File: src/rtl/ball_motion_ctrl_if.sv
// ---------------------------------------------------------------------------
// ball_motion_ctrl_if
// Bundles the control strobes, paddle/velocity inputs and the packed ball
// coordinate / game status outputs of ball_motion_ctrl.
//   master : game logic / stimulus side (drives tick, launch, pd_x, vel_*)
//   slave  : ball engine side (drives o_bx, o_by, b_active, state, lives,
//            busy, game_over)
// Ball i occupies [14i+:14] of vel_x/vel_y and [10i+:10] of o_bx/o_by.
// ---------------------------------------------------------------------------
interface ball_motion_ctrl_if #(
    parameter int BALL_NUM = 3
);
    logic                     tick;
    logic                     launch;
    logic [9:0]               pd_x;
    logic [BALL_NUM*14-1:0]   vel_x;
    logic [BALL_NUM*14-1:0]   vel_y;
    logic [BALL_NUM*10-1:0]   o_bx;
    logic [BALL_NUM*10-1:0]   o_by;
    logic [BALL_NUM-1:0]      b_active;
    logic [1:0]               state;
    logic [2:0]               lives;
    logic                     busy;
    logic                     game_over;

    modport master (
        output tick, launch, pd_x, vel_x, vel_y,
        input  o_bx, o_by, b_active, state, lives, busy, game_over
    );

    modport slave (
        input  tick, launch, pd_x, vel_x, vel_y,
        output o_bx, o_by, b_active, state, lives, busy, game_over
    );
endinterface

File: src/rtl/ball_motion_ctrl.sv
// ---------------------------------------------------------------------------
// ball_motion_ctrl
// Ball engine for the Arkanoid datapath. BALL_NUM balls are serviced
// round-robin, one per cycle, in a sweep started by a tick strobe. Each ball
// moves by a fractional accumulator (UNIT = one pixel), bounces off the
// side/top walls and the paddle, and is lost at the bottom. A small game FSM
// (INIT/WAIT/PLAY/DEAD) handles launch, lives and game over.
// Ports:
//   clock  : system clock
//   reset  : synchronous, active-high reset
//   bus    : ball_motion_ctrl_if.slave (tick, launch, pd_x, vel_x, vel_y in;
//            o_bx, o_by, b_active, state, lives, busy, game_over out)
// All outputs come straight from flops.
// ---------------------------------------------------------------------------
module ball_motion_ctrl #(
    parameter int BALL_NUM = 3,
    parameter int MAXX     = 639,
    parameter int MAXY     = 479,
    parameter int RADIUS   = 8,
    parameter int PD_Y     = 470,
    parameter int PD_HALF  = 32,
    parameter int UNIT     = 10000,
    parameter int LIVES    = 3
) (
    input  logic                  clock,
    input  logic                  reset,
    ball_motion_ctrl_if.slave     bus
);

    // Game states
    localparam logic [1:0] ST_INIT = 2'd0;
    localparam logic [1:0] ST_WAIT = 2'd1;
    localparam logic [1:0] ST_PLAY = 2'd2;
    localparam logic [1:0] ST_DEAD = 2'd3;

    localparam int IDX_W = (BALL_NUM > 1) ? $clog2(BALL_NUM) : 1;
    localparam logic [IDX_W-1:0]    IDX_LAST   = IDX_W'(BALL_NUM - 1);
    localparam logic [BALL_NUM-1:0] ALL_ACTIVE = {BALL_NUM{1'b1}};

    // Geometry constants in datapath widths
    localparam logic [9:0]  X_MIN   = 10'(RADIUS);
    localparam logic [9:0]  X_MAX   = 10'(MAXX - RADIUS);
    localparam logic [9:0]  X_HOME  = 10'(MAXX / 2);
    localparam logic [9:0]  Y_MIN   = 10'(RADIUS);
    localparam logic [9:0]  Y_HOME  = 10'(PD_Y - RADIUS);
    localparam logic [9:0]  Y_PAD   = 10'(PD_Y - RADIUS);
    localparam logic [9:0]  Y_LOSS  = 10'(MAXY - RADIUS);
    localparam logic [10:0] PD_SPAN = 11'(PD_HALF);
    localparam logic [13:0] V_MAX   = 14'(UNIT - 1);
    localparam logic [14:0] ACC_MOD = 15'(UNIT);
    localparam logic [2:0]  LIVES_INIT = 3'(LIVES);

    // Horizontal direction at reset/launch: even balls right (0), odd left (1)
    function automatic logic [BALL_NUM-1:0] dx_home_pattern();
        logic [BALL_NUM-1:0] p;
        p = '0;
        for (int i = 0; i < BALL_NUM; i++) begin
            p[i] = ((i % 2) == 1);
        end
        return p;
    endfunction

    // -----------------------------------------------------------------------
    // State
    // -----------------------------------------------------------------------
    logic [1:0]          state_q,     state_d;
    logic [2:0]          lives_q,     lives_d;
    logic                game_over_q, game_over_d;
    logic                busy_q,      busy_d;
    logic [IDX_W-1:0]    idx_q,       idx_d;
    logic                pending_q,   pending_d;
    logic [BALL_NUM-1:0] active_q;
    logic [BALL_NUM-1:0] dx_left_q;   // 1 = moving left
    logic [BALL_NUM-1:0] dy_down_q;   // 1 = moving down
    logic [9:0]          x_q    [BALL_NUM];
    logic [9:0]          y_q    [BALL_NUM];
    logic [14:0]         accx_q [BALL_NUM];
    logic [14:0]         accy_q [BALL_NUM];

    // Control decode
    logic to_dead_s;
    logic start_s;
    logic launch_go_s;

    // Service datapath for the ball selected by idx_q
    logic [9:0]  cur_x_s, cur_y_s;
    logic [14:0] cur_ax_s, cur_ay_s;
    logic        cur_left_s, cur_down_s, cur_act_s;
    logic [13:0] vraw_x_s, vraw_y_s, vx_s, vy_s;
    logic [14:0] sum_x_s, sum_y_s;
    logic        step_x_s, step_y_s;
    logic [9:0]  nx_s, ny_s;
    logic [10:0] diff_s, dist_s;
    logic [9:0]  svc_x_s, svc_y_s;
    logic [14:0] svc_ax_s, svc_ay_s;
    logic        svc_left_s, svc_down_s, svc_act_s;

    // Decode of sweep start, launch and loss-of-all-balls conditions
    always_comb begin
        to_dead_s   = (state_q == ST_PLAY) && !busy_q && (active_q == '0);
        start_s     = bus.tick && !busy_q && (state_q != ST_DEAD) && !to_dead_s;
        launch_go_s = pending_q && !busy_q && (state_q == ST_WAIT);
    end

    // Game FSM, life counting and launch latch
    always_comb begin
        state_d     = state_q;
        lives_d     = lives_q;
        game_over_d = game_over_q;
        case (state_q)
            ST_INIT: begin
                state_d = ST_WAIT;
            end
            ST_WAIT: begin
                if (launch_go_s) begin
                    state_d = ST_PLAY;
                end else begin
                    state_d = ST_WAIT;
                end
            end
            ST_PLAY: begin
                if (to_dead_s) begin
                    state_d     = ST_DEAD;
                    lives_d     = lives_q - 3'd1;
                    game_over_d = (lives_q == 3'd1);
                end else begin
                    state_d = ST_PLAY;
                end
            end
            ST_DEAD: begin
                // With no lives left the block parks here until reset
                if ((lives_q != 3'd0) && bus.tick) begin
                    state_d = ST_WAIT;
                end else begin
                    state_d = ST_DEAD;
                end
            end
            default: begin
                state_d = ST_INIT;
            end
        endcase

        // Launch is only remembered while waiting; acting on it clears it
        if (launch_go_s) begin
            pending_d = 1'b0;
        end else if (bus.launch && (state_q == ST_WAIT)) begin
            pending_d = 1'b1;
        end else begin
            pending_d = pending_q;
        end
    end

    // Sweep sequencer: busy for BALL_NUM cycles, idx walks the balls
    always_comb begin
        busy_d = busy_q;
        idx_d  = idx_q;
        if (busy_q) begin
            if (idx_q == IDX_LAST) begin
                busy_d = 1'b0;
                idx_d  = '0;
            end else begin
                busy_d = 1'b1;
                idx_d  = idx_q + IDX_W'(1);
            end
        end else if (start_s) begin
            busy_d = 1'b1;
            idx_d  = '0;
        end else begin
            busy_d = 1'b0;
            idx_d  = idx_q;
        end
    end

    // Motion of the ball being serviced: accumulate, step, bounce, loss
    always_comb begin
        cur_x_s    = x_q[idx_q];
        cur_y_s    = y_q[idx_q];
        cur_ax_s   = accx_q[idx_q];
        cur_ay_s   = accy_q[idx_q];
        cur_left_s = dx_left_q[idx_q];
        cur_down_s = dy_down_q[idx_q];
        cur_act_s  = active_q[idx_q];

        vraw_x_s = bus.vel_x[int'(idx_q) * 14 +: 14];
        vraw_y_s = bus.vel_y[int'(idx_q) * 14 +: 14];
        vx_s     = (vraw_x_s > V_MAX) ? V_MAX : vraw_x_s;
        vy_s     = (vraw_y_s > V_MAX) ? V_MAX : vraw_y_s;

        // Both operands stay below UNIT, so 15 bits never overflow
        sum_x_s  = cur_ax_s + {1'b0, vx_s};
        sum_y_s  = cur_ay_s + {1'b0, vy_s};
        step_x_s = (sum_x_s >= ACC_MOD);
        step_y_s = (sum_y_s >= ACC_MOD);

        if (step_x_s) begin
            nx_s = cur_left_s ? (cur_x_s - 10'd1) : (cur_x_s + 10'd1);
        end else begin
            nx_s = cur_x_s;
        end
        if (step_y_s) begin
            ny_s = cur_down_s ? (cur_y_s + 10'd1) : (cur_y_s - 10'd1);
        end else begin
            ny_s = cur_y_s;
        end

        // |new x - paddle centre| without signed arithmetic
        diff_s = {1'b0, nx_s} - {1'b0, bus.pd_x};
        dist_s = diff_s[10] ? (11'd0 - diff_s) : diff_s;

        svc_x_s    = cur_x_s;
        svc_y_s    = cur_y_s;
        svc_ax_s   = cur_ax_s;
        svc_ay_s   = cur_ay_s;
        svc_left_s = cur_left_s;
        svc_down_s = cur_down_s;
        svc_act_s  = cur_act_s;

        if (state_q == ST_WAIT) begin
            // Ball rides on the paddle, clamped inside the side walls
            if (bus.pd_x < X_MIN) begin
                svc_x_s = X_MIN;
            end else if (bus.pd_x > X_MAX) begin
                svc_x_s = X_MAX;
            end else begin
                svc_x_s = bus.pd_x;
            end
            svc_y_s  = Y_HOME;
            svc_ax_s = 15'd0;
            svc_ay_s = 15'd0;
        end else if ((state_q == ST_PLAY) && cur_act_s) begin
            svc_x_s  = nx_s;
            svc_y_s  = ny_s;
            svc_ax_s = step_x_s ? (sum_x_s - ACC_MOD) : sum_x_s;
            svc_ay_s = step_y_s ? (sum_y_s - ACC_MOD) : sum_y_s;

            if (cur_left_s) begin
                if (nx_s <= X_MIN) begin
                    svc_left_s = 1'b0;
                end else begin
                    svc_left_s = 1'b1;
                end
            end else begin
                if (nx_s >= X_MAX) begin
                    svc_left_s = 1'b1;
                end else begin
                    svc_left_s = 1'b0;
                end
            end

            if (!cur_down_s) begin
                if (ny_s <= Y_MIN) begin
                    svc_down_s = 1'b1;
                end else begin
                    svc_down_s = 1'b0;
                end
            end else if ((ny_s == Y_PAD) && (dist_s <= PD_SPAN)) begin
                // Paddle hit wins over the loss check
                svc_down_s = 1'b0;
            end else if (ny_s >= Y_LOSS) begin
                // Lost: the final position is kept and never updated again
                svc_act_s = 1'b0;
            end else begin
                svc_down_s = 1'b1;
            end
        end else begin
            svc_x_s = cur_x_s;
        end
    end

    // Control registers
    always_ff @(posedge clock) begin
        if (reset) begin
            state_q     <= ST_INIT;
            lives_q     <= LIVES_INIT;
            game_over_q <= 1'b0;
            busy_q      <= 1'b0;
            idx_q       <= '0;
            pending_q   <= 1'b0;
        end else begin
            state_q     <= state_d;
            lives_q     <= lives_d;
            game_over_q <= game_over_d;
            busy_q      <= busy_d;
            idx_q       <= idx_d;
            pending_q   <= pending_d;
        end
    end

    // Per-ball registers: written by the sweep or re-armed by a launch
    always_ff @(posedge clock) begin
        if (reset) begin
            active_q  <= '0;
            dx_left_q <= dx_home_pattern();
            dy_down_q <= '0;
            for (int i = 0; i < BALL_NUM; i++) begin
                x_q[i]    <= X_HOME;
                y_q[i]    <= Y_HOME;
                accx_q[i] <= 15'd0;
                accy_q[i] <= 15'd0;
            end
        end else if (launch_go_s) begin
            active_q  <= ALL_ACTIVE;
            dx_left_q <= dx_home_pattern();
            dy_down_q <= '0;
        end else if (busy_q) begin
            x_q[idx_q]       <= svc_x_s;
            y_q[idx_q]       <= svc_y_s;
            accx_q[idx_q]    <= svc_ax_s;
            accy_q[idx_q]    <= svc_ay_s;
            dx_left_q[idx_q] <= svc_left_s;
            dy_down_q[idx_q] <= svc_down_s;
            active_q[idx_q]  <= svc_act_s;
        end else begin
            active_q <= active_q;
        end
    end

    // Pack the ball registers onto the renderer buses
    for (genvar g = 0; g < BALL_NUM; g++) begin : g_pack
        assign bus.o_bx[10*g +: 10] = x_q[g];
        assign bus.o_by[10*g +: 10] = y_q[g];
    end

    assign bus.b_active  = active_q;
    assign bus.state     = state_q;
    assign bus.lives     = lives_q;
    assign bus.busy      = busy_q;
    assign bus.game_over = game_over_q;

endmodule
File: src/flat_wrapper.sv
// flat-port wrapper written by rule: the top's interface ports become plain ports
module ball_motion_ctrl_flat 
#(
    parameter int BALL_NUM = 3,
    parameter int MAXX     = 639,
    parameter int MAXY     = 479,
    parameter int RADIUS   = 8,
    parameter int PD_Y     = 470,
    parameter int PD_HALF  = 32,
    parameter int UNIT     = 10000,
    parameter int LIVES    = 3
)
  (clock, reset, bus_tick, bus_launch, bus_pd_x, bus_vel_x, bus_vel_y, bus_o_bx, bus_o_by, bus_b_active, bus_state, bus_lives, bus_busy, bus_game_over);
  ball_motion_ctrl_if #(.BALL_NUM(BALL_NUM)) bus_i ();
  input  logic clock;
  input  logic reset;
  input wire logic [$bits(bus_i.tick)-1:0] bus_tick;
  input wire logic [$bits(bus_i.launch)-1:0] bus_launch;
  input wire logic [$bits(bus_i.pd_x)-1:0] bus_pd_x;
  input wire logic [$bits(bus_i.vel_x)-1:0] bus_vel_x;
  input wire logic [$bits(bus_i.vel_y)-1:0] bus_vel_y;
  output wire logic [$bits(bus_i.o_bx)-1:0] bus_o_bx;
  output wire logic [$bits(bus_i.o_by)-1:0] bus_o_by;
  output wire logic [$bits(bus_i.b_active)-1:0] bus_b_active;
  output wire logic [$bits(bus_i.state)-1:0] bus_state;
  output wire logic [$bits(bus_i.lives)-1:0] bus_lives;
  output wire logic [$bits(bus_i.busy)-1:0] bus_busy;
  output wire logic [$bits(bus_i.game_over)-1:0] bus_game_over;
  assign bus_i.tick = bus_tick;
  assign bus_i.launch = bus_launch;
  assign bus_i.pd_x = bus_pd_x;
  assign bus_i.vel_x = bus_vel_x;
  assign bus_i.vel_y = bus_vel_y;
  assign bus_o_bx = bus_i.o_bx;
  assign bus_o_by = bus_i.o_by;
  assign bus_b_active = bus_i.b_active;
  assign bus_state = bus_i.state;
  assign bus_lives = bus_i.lives;
  assign bus_busy = bus_i.busy;
  assign bus_game_over = bus_i.game_over;
  ball_motion_ctrl #(.BALL_NUM(BALL_NUM), .MAXX(MAXX), .MAXY(MAXY), .RADIUS(RADIUS), .PD_Y(PD_Y), .PD_HALF(PD_HALF), .UNIT(UNIT), .LIVES(LIVES)) u_core (.clock(clock), .reset(reset), .bus(bus_i));
endmodule
File: config.mk
export PLATFORM = asap7
export DESIGN_NAME = ball_motion_ctrl_flat
export DESIGN_NICKNAME = d
export VERILOG_FILES = /design/src/rtl/ball_motion_ctrl_if.sv /design/src/rtl/ball_motion_ctrl.sv /design/src/flat_wrapper.sv
export SDC_FILE = /design/constraint.sdc
export NUM_CORES = 1
export LEC_CHECK = 0
export BUFFER_PORTS_ARGS = -buffer_cell BUFx2_ASAP7_75t_R
export CAP_MARGIN = 20
export CORE_AREA = 1 1 18.5 25.7
export CORNER = WC
export CTS_CLUSTER_DIAMETER = 30
export DETAILED_ROUTE_END_ITERATION = 10
export DIE_AREA = 0 0 19.5 26.7
export PLACE_DENSITY_LB_ADDON = 0.05
export SYNTH_ARGS = -nofsm -noshare
export SYNTH_HDL_FRONTEND = slang
export SYNTH_SLANG_ARGS = --single-unit
export TNS_END_PERCENT = 10
File: constraint.sdc
# times in ps, capacitances in fF
create_clock -name clock -period 2220 [get_ports clock]
set_clock_uncertainty 5 [all_clocks]
set_input_delay 333 -clock clock [delete_from_list [all_inputs] [get_ports clock]]
set_output_delay 333 -clock clock [all_outputs]
set_load 3 [all_outputs]
## After elaboration in Yosys (flattened, before gate mapping)

Memories as Yosys holds them, arrays and structs flattened. A register that Yosys moved wholly into a read port is not among the register bits.
Index checks and enable logic that the tools add are counted.

| storage, ports and cells | value |
|---|---|
| output and inout bits | 70 |
| logic and storage cells | 156 |
| memories kept | 4 |
| register bits | 19 |
| input bits | 98 |
| bits in writable memories | 150 |

Memories:

| name | depth | bits a word | rd ports | clocked after memory_dff | write ports | RTL line | RTL |
|---|---|---|---|---|---|---|---|
| u_core.accx_q | 3 | 15 | 1 | 1 | 3 | ball_motion_ctrl.sv:77 | `logic [14:0] accx_q [BALL_NUM];` |
| u_core.accy_q | 3 | 15 | 1 | 1 | 3 | ball_motion_ctrl.sv:78 | `logic [14:0] accy_q [BALL_NUM];` |
| u_core.x_q | 3 | 10 | 4 | 1 | 3 | ball_motion_ctrl.sv:75 | `logic [9:0] x_q [BALL_NUM];` |
| u_core.y_q | 3 | 10 | 4 | 1 | 3 | ball_motion_ctrl.sv:76 | `logic [9:0] y_q [BALL_NUM];` |

| operators by class | value |
|---|---|
| magnitude comparators | 13 |
| $add $sub $neg | 12 |
| reductions and logical operators | 25 |
| muxes and demuxes | 83 |
| shifts and indexed selects | 2 |
| multipliers | 1 |
| equal/unequal tests | 7 |

Operator list:

| operator | number |
|---|---|
| $mux 10 | 12 |
| $mux 15 | 8 |
| $shiftx 42x32->14 | 2 |
| $mux 2 | 17 |
| $mux 1 | 33 |
| $add 15x14->15 | 2 |
| $ge 15x14->1 const B | 2 |
| $reduce_or 15->1 | 2 |
| $sub 15x14->15 const B | 2 |
| $gt 14x14->1 const B | 2 |
| $mux 14 | 2 |
| $add 10x1->10 const B | 2 |
| $le 10x4->1 const B | 2 |
| $reduce_or 10->1 | 2 |
| $sub 10x1->10 const B | 2 |
| $logic_and 1x1->1 | 12 |
| $le 11x6->1 const B | 1 |
| $mux 11 | 1 |
| $sub 1x11->11 const A | 1 |
| $sub 10x10->11 | 1 |
| $eq 10x9->1 const B | 1 |
| $ge 10x10->1 const B | 1 |
| $ge 10x9->1 const B | 1 |
| $gt 10x10->1 const B | 1 |
| other kinds (22) | 31 |

## Depth between registers and ports, before layout

Gate-level depths: netlist of run 1.

| depth | value |
|---|---|
| word-level depth | 19 |
| mapped depth | 42 |
| mapped depth without buffers | 33 |

## Worst setup path before layout of run 1

OpenSTA, ideal clock, no wires.

| timing path | value |
|---|---|
| kind | reg2reg |
| from | register with a tool-made name |
| to | register u_core.active_q[0] (netlist: u_core.bus.b_active[0]) |
| required time | 2205.7 ps |
| cell stages (with the launch flop) | 42 |
| data arrival time | 1902.6 ps |
| period minus slack after synthesis | 1916.9 ps |
| setup slack | 303.1 ps |
| setup time | 9.3 ps |
| path buffers | 14 |
| cell sequence | DFFHQNx1 > BUFx2 > BUFx2 > BUFx2 > BUFx2 > BUFx2 > BUFx2 > BUFx2 > BUFx2 > BUFx2 > BUFx2 > BUFx2 > BUFx2 > OA211x2 > AO21x1 > AND2x2 > FAx1 > INVx1 > [... 6 more ...] > AO221x1 > NAND2x1 > AOI211x1 > OA211x2 > NOR2x1 > AO21x1 > AND2x2 > FAx1 > AO31x2 > BUFx2 > NAND2x1 > BUFx2 > OA211x2 > OA21x2 > OR3x1 > AO32x1 > OA21x2 > OA21x2 |

RTL lines:

| what | RTL line | RTL |
|---|---|---|
| to (signal, indexed assignment) | ball_motion_ctrl.sv:312 | `active_q[idx_q] <= svc_act_s;` |
| to (signal assigned) | ball_motion_ctrl.sv:314 | `active_q <= active_q;` |
| to (decl) | ball_motion_ctrl.sv:72 | `logic [BALL_NUM-1:0] active_q;` |

## Final worst setup path of run 1

| timing path | value |
|---|---|
| from | register u_core.idx_q[0] |
| to | register u_core.active_q[1] (netlist: u_core.bus.b_active[1]) |

| on the way | value |
|---|---|
| longest elaborated chain between the ends | 19 |
| elaborated cells on any way between the ends | 42 |
| those cells by class | add/sub: 4; mul: 1; order compare: 8; eq/ne: 1; shift: 2; mux: 23; reduce/logical: 3 |

RTL lines:

| what | RTL line | RTL |
|---|---|---|
| from (decl) | ball_motion_ctrl.sv:70 | `logic [IDX_W-1:0] idx_q, idx_d;` |
| from (signal assigned) | ball_motion_ctrl.sv:284 | `idx_q <= idx_d;` |
| $mul 2x3->5 | ball_motion_ctrl.sv:184, ball_motion_ctrl.sv:185 |  |
| $shiftx 42x32->14 | ball_motion_ctrl.sv:184 | `vraw_x_s = bus.vel_x[int'(idx_q) * 14 +: 14];` |
| $gt 14x14->1 | ball_motion_ctrl.sv:186 | `vx_s = (vraw_x_s > V_MAX) ? V_MAX : vraw_x_s;` |
| $mux 14 | ball_motion_ctrl.sv:186 |  |
| $add 15x14->15 | ball_motion_ctrl.sv:190 | `sum_x_s = cur_ax_s + {1'b0, vx_s};` |
| $ge 15x14->1 | ball_motion_ctrl.sv:192 | `step_x_s = (sum_x_s >= ACC_MOD);` |
| $mux 10 | ball_motion_ctrl.sv:195 | `if (step_x_s) begin` |
| $sub 10x10->11 | ball_motion_ctrl.sv:207 | `diff_s = {1'b0, nx_s} - {1'b0, bus.pd_x};` |
| [... 3 more ...] | - |  |
| $logic_and 1x1->1 | ball_motion_ctrl.sv:256 | `end else if ((ny_s == Y_PAD) && (dist_s <= PD_SPAN)) begin` |
| $mux 1 | ball_motion_ctrl.sv:256 |  |
| $mux 1 | ball_motion_ctrl.sv:250 | `if (!cur_down_s) begin` |
| $mux 1 | ball_motion_ctrl.sv:230 | `end else if ((state_q == ST_PLAY) && cur_act_s) begin` |
| $mux 1 | ball_motion_ctrl.sv:218 | `if (state_q == ST_WAIT) begin` |
| $bwmux 3 * | ball_motion_ctrl.sv:312 |  |
| $mux 3 * | ball_motion_ctrl.sv:305 | `end else if (busy_q) begin` |
| $mux 3 * | ball_motion_ctrl.sv:301 | `end else if (launch_go_s) begin` |

Every way passes the cells marked *; elsewhere a longest branch is shown, timed or not. The select of a mux whose other input is x is not followed.
A chain may end at the register's enable or synchronous reset.

==> impl_metrics.tcl, run 1 <==
set metrics [dict create \
    vias_per_cell 8.06 \
    postSynth.asyncResetShare_pct 0 \
    drc_errors 0 \
    start_kind "flop" \
    worst-path-max-fanout 41 \
    worstPathArrival_ps 1977 \
    postCtsHoldBufs 0 \
    ys.warnings.count 1 \
    grt_max_degree 87 \
    cts.path.max_buffers 3 \
    clock-sinks 221 \
    max_stage_delay_ps 186 \
    grt_overflow_total 0 \
    synth.avg_cell_area_um2 0.115 \
    cts_buffers 14 \
    first_pass_iters 4 \
    path_class "reg -> reg" \
    row_count 91 \
    drive_gt1_share_pct 39.0 \
    setup_violations 0 \
    drv_slew 0 \
    io_buffers 167 \
    r2r_slack_ps 344 \
    nNetsFinal 2259 \
    min-delay-start "u_core.accy_q[1][7]$_SDFFCE_PN0P_" \
    ys_types 45 \
    area_delta_synth_final_pct 2.30 \
    status "finished clean" \
    seq_area_frac_synth_pct 25.4 \
    ctsRootBufferMaster "BUFx8" \
    tightest_slew_ps 254 \
    power_density_nw_per_um2 1290 \
    timing.slew.headroom_pct 20.5 \
    end_kind "flop" \
    syn_area_um2 254 \
    fp.dieW_um 19.5 \
    insertion_delay_ps 119 \
    avgRoutedWirePerCell_um 2.45 \
    hold_path_class "reg -> reg" \
    cts_resized 0 \
    period_needed_ps 1876 \
    htree_levels 1 \
    die-area_um2 521 \
    fmax_ghz 0.533 \
    stdcell_area_um2 260 \
    startpoint "u_core.idx_q[0]$_SDFFE_PP0P_" \
    synth_fp_nets 2315 \
    crit_slowest_cell "DFFHQNx2" \
    peakVddDrop_uv 576 \
    grt_pass1_vias 17200 \
    syn_inst 2200 \
    finalHoldViolCount 0 \
    core_region_area_um2 429 \
    ant_nets 0 \
    required_ps 2321 \
    clkTransAtPathRegs_ps 25 \
    initialDrtViolationCount 404 \
    grt_pass1_wl_mm 8.85 \
    postCtsSetupRepairBufs 0 \
    synth_top_flop_cell "DFFHQNx1" \
    cellLeakagePower_uw 3.31 \
    rsz0062_at_grt "no" \
    timing.final.crit_share_pct 84.5 \
    final_cell_mix "NAND2x1 (271), AO21x1 (238), DFFHQNx1 (217)" \
    vias 18800 \
    drv_cap 0 \
    regToRegStartpoint "u_core.idx_q[0]$_SDFFE_PP0P_" \
    mostFrequentLayoutCell "NAND2x1" \
    placed_area_um2 254 \
    dp_hpwl_mm 4.08 \
    diodes 0 \
    cts_tree "built" \
    io_pins 168 \
    drt-total-wl_mm 5.72 \
    ys_seq_elements 221 \
    die_h_um 26.7 \
    initial_core_util_pct 59.2 \
    grtUsageTotal_pct 13.0 \
    place.gp.congestion 0.618 \
    tns_ps 0 \
]
## area by class of cell
type | count | area [um2]
repair buffers | 192 | 14.3
inverters | 178 | 7.90
well taps | 182 | 5.31
clock inverters | 2 | 0.204
clock buffers | 22 | 5.47
multi-input cells | 1537 | 162
flip-flops and latches | 221 | 64.5
fillers | 2429 | 169
## stage by stage
step / setup WS, ps / std cells / power (uW) / util (%) / hold WS, ps
2_1_floorplan: 303 / 2200 / 247 / - / 68.8
5_1_grt: 269 / 2334 / 344 / 60.6 / 75.1
4_1_cts: 354 / 2334 / 334 / 60.6 / 72.2
3_3_place_gp: 364 / 2310 / 261 / 59.2 / 71.3
3_5_place_dp: 342 / 2310 / 262 / 59.2 / 72.3
6_report: 344 / 2334 / 334 / 60.6 / 71.6
## path summary, 6_finish.rpt
path,cells after the start,to
max,32,u_core.bus.b_active[1]$_SDFFE_PP0P_
min,1,u_core.accy_q[1][7]$_SDFFCE_PN0P_
max reg2reg,32,u_core.bus.b_active[1]$_SDFFE_PP0P_
min reg2reg,1,u_core.accy_q[1][7]$_SDFFCE_PN0P_
## state kept, by name, summed over array words and instances, names as in the netlist, named ones only
signal / count
u_core.accx_q: 60
u_core.accy_q: 60
u_core.bus.b_active: 3
u_core.bus.busy: 1
u_core.bus.game_over: 1
u_core.bus.lives: 3
u_core.bus.state: 2
u_core.dx_left_q: 3
u_core.dy_down_q: 3
u_core.idx_q: 2
u_core.pending_q: 1
u_core.x_q: 40
u_core.y_q: 40
## routing by layer
metal,GRT usage [%],routed length [um],vias to the layer above
M1,-,-,7271
M2,29.6,2160,10400
M3,28.9,2970,1048
M4,1.92,492,94
M5,1.72,95,0
M6,0,0,0
M7,0,0,-
## power by group
| group | total, uW | internal [uW] | leakage (uW) | switching [uW] |
|---|---|---|---|---|
| Sequential | 102 | 98.4 | 0.617 | 3.33 |
| Clock | 74.0 | 40.3 | 0.119 | 33.6 |
| Combinational | 158 | 74.0 | 2.57 | 81.5 |
## kinds of logic (layout without fill, tap and decap cells)
family          after synthesis  count (layout)  share of synthesized area (%)
xor+xnor                     83              83                           5.25
fa+ha+maj                    28              28                           1.94
compound gates              704             704                           31.3
simple gates                722             722                           25.3
buf+inv                     442             394                           10.8
flops                       221             221                           25.4
## synthesized netlist by cell type (11+ instances only)
| cell type | number | share of area [%] |
|---|---|---|
| AND4x1 | 16 | 0.64 |
| OA21x2 | 63 | 2.5 |
| OR4x1 | 16 | 0.64 |
| OR2x2 | 57 | 2.0 |
| AO21x1 | 238 | 8.2 |
| OR3x1 | 63 | 2.2 |
| INVx1 | 176 | 3.0 |
| AO32x1 | 12 | 0.55 |
| AOI21x1 | 36 | 1.7 |
| NAND2x1 | 271 | 9.3 |
| DFFHQNx1 | 221 | 25 |
| AND2x2 | 164 | 5.7 |
| AND3x1 | 54 | 1.9 |
| OAI21x1 | 53 | 2.4 |
| XOR2x2 | 25 | 1.6 |
| FAx1 | 17 | 1.4 |
| AO22x1 | 28 | 1.4 |
| XNOR2x2 | 57 | 3.6 |
| OA211x2 | 200 | 9.2 |
| NOR2x1 | 68 | 2.3 |
| MAJx2 | 11 | 0.57 |
| BUFx2 | 255 | 7.3 |
## worst max-delay path, delay by kind of cell, from the launching register on
family	cells	cell delay, ps
flops	1	186
fa+ha+maj	4	231
compound gates	15	803
simple gates	9	382
buf+inv	4	232
Note: power is estimated with default switching activity, not from simulation.
==> run 2, diff against run 1 <==
==> constraint.sdc (replaced) <==
# times in ps, capacitances in fF
create_clock -name clock -period 1955 [get_ports clock]
set_clock_uncertainty 5 [all_clocks]
set_input_delay 293.25 -clock clock [delete_from_list [all_inputs] [get_ports clock]]
set_output_delay 293.25 -clock clock [all_outputs]
set_load 3 [all_outputs]
==> impl_metrics.tcl, run 2 (synthesis gave the netlist of run 1 again) <==
set metrics [dict create \
    drc_errors 0 \
    worstPathArrival_ps 1888 \
    tns_ps 0 \
    cts.path.max_buffers 3 \
    row_count 91 \
    drt-total-wl_mm 5.78 \
    die-area_um2 521 \
    mostFrequentLayoutCell "NAND2x1" \
    place.gp.congestion 0.622 \
    startpoint "u_core.idx_q[0]$_SDFFE_PP0P_" \
    timing.final.crit_share_pct 91.4 \
    finalHoldViolCount 0 \
    cts_tree "built" \
    tightest_slew_ps 273 \
    nNetsFinal 2260 \
    required_ps 2057 \
    stdcell_area_um2 260 \
    insertion_delay_ps 120 \
    core_region_area_um2 429 \
    avgRoutedWirePerCell_um 2.47 \
    top_regs "u_core.accx_q (60), u_core.accy_q (60)" \
    timing.slew.headroom_pct 14.6 \
    placed_area_um2 254 \
    fmax_ghz 0.560 \
    postCtsHoldBufs 0 \
    htree_levels 1 \
    setup_violations 0 \
    fp.dieW_um 19.5 \
    grtUsageTotal_pct 13.2 \
    grt_pass1_wl_mm 9.00 \
    clkTransAtPathRegs_ps 24 \
    dp_hpwl_mm 4.11 \
    drv_slew 0 \
    regToRegStartpoint "u_core.idx_q[0]$_SDFFE_PP0P_" \
    vias_per_cell 8.06 \
    end_kind "flop" \
    grt_overflow_total 0 \
    postCtsSetupRepairBufs 0 \
    cts_resized 0 \
    status "finished clean" \
    clock-sinks 221 \
    vias 18800 \
    area_delta_synth_final_pct 2.52 \
    first_pass_iters 4 \
    final_util_pct 60.7 \
    initialDrtViolationCount 389 \
    stdcell_count 2334 \
    drive_gt1_share_pct 39.0 \
    cts_buffers 14 \
    whs_ps 72.1 \
    period_needed_ps 1786 \
    path_delay_family "compound AO/OA/AOI/OAI gates" \
    io_pins 168 \
    final_cell_mix "NAND2x1 (271), AO21x1 (238), DFFHQNx1 (217)" \
    peakVddDrop_uv 760 \
    multiInputGateArea_um2 162 \
    crit_slowest_cell "DFFHQNx2" \
    start_kind "flop" \
    max_stage_delay_ps 138 \
    grt_pass1_vias 17300 \
    die_h_um 26.7 \
    rsz0062_at_grt "no" \
    path_class "reg -> reg" \
    diodes 0 \
    min-delay-start "u_core.accx_q[1][12]$_SDFFCE_PN0P_" \
    ctsRootBufferMaster "BUFx8" \
    seqCellArea_um2 64.5 \
    grt_max_degree 76 \
    drv_cap 0 \
    placed_cells 2311 \
    n_fill_cell 2440 \
    critical_path_buf_inv_count 4 \
    initial_core_util_pct 59.2 \
    cellLeakagePower_uw 3.32 \
    io_buffers 167 \
    hold_path_class "reg -> reg" \
    power_density_nw_per_um2 1480 \
    ant_nets 0 \
    worst-path-max-fanout 28 \
]
## run 2: layout make-up
| type | instances | area share (%) |
|---|---|---|
| Inverter | 178 | 3.04 |
| Multi-Input combinational cell | 1537 | 62.2 |
| Sequential cell | 221 | 24.8 |
| Timing Repair Buffer | 193 | 5.55 |
| Tap cell | 182 | 2.04 |
| Clock buffer | 22 | 2.32 |
| Clock inverter | 1 | 0.0280 |
## run 2: per-layer routing
metal / track usage (%) / up-vias / wire (um) / share of wire [%]
M1: - / 7272 / - / -
M2: 29.7 / 10400 / 2150 / 37
M3: 30.0 / 1025 / 3030 / 52
M4: 1.95 / 90 / 508 / 8.8
M5: 1.54 / 2 / 82 / 1.4
M6: 0 / 2 / 0 / 0
M7: 0.0755 / - / 3 / 0.052
## run 2: where the power goes
group / switching (uW) / internal (uW) / leakage (uW)
combinational: 93.4 / 84.0 / 2.58
sequential: 3.43 / 112 / 0.617
clock: 37.5 / 51.0 / 0.130
## run 2: stage by stage
step                setup slack (ps)  total power, uW
detailed placement               114              297
global placement                 140              296
global route                     112              395
finish                           169              384
floorplan                       38.1              280
CTS                              183              383
## run 2: worst reg2reg max path, delay by kind of cell, from the launching register on
family,cells,stage delay (ps)
DFF,1,138
and+or+nand+nor,10,445
adders and majority gates,4,234
AOI/OAI and AO/OA,15,786
buffers and inverters,4,168
## run 2: path summary, 6_finish.rpt
kind	to	slack (ps)	cells after the start
min	u_core.accx_q[1][12]$_SDFFCE_PN0P_	72	1
min reg2reg	u_core.accx_q[1][12]$_SDFFCE_PN0P_	72	1
max reg2reg	u_core.bus.b_active[1]$_SDFFE_PP0P_	169	33
max	u_core.bus.b_active[1]$_SDFFE_PP0P_	169	33
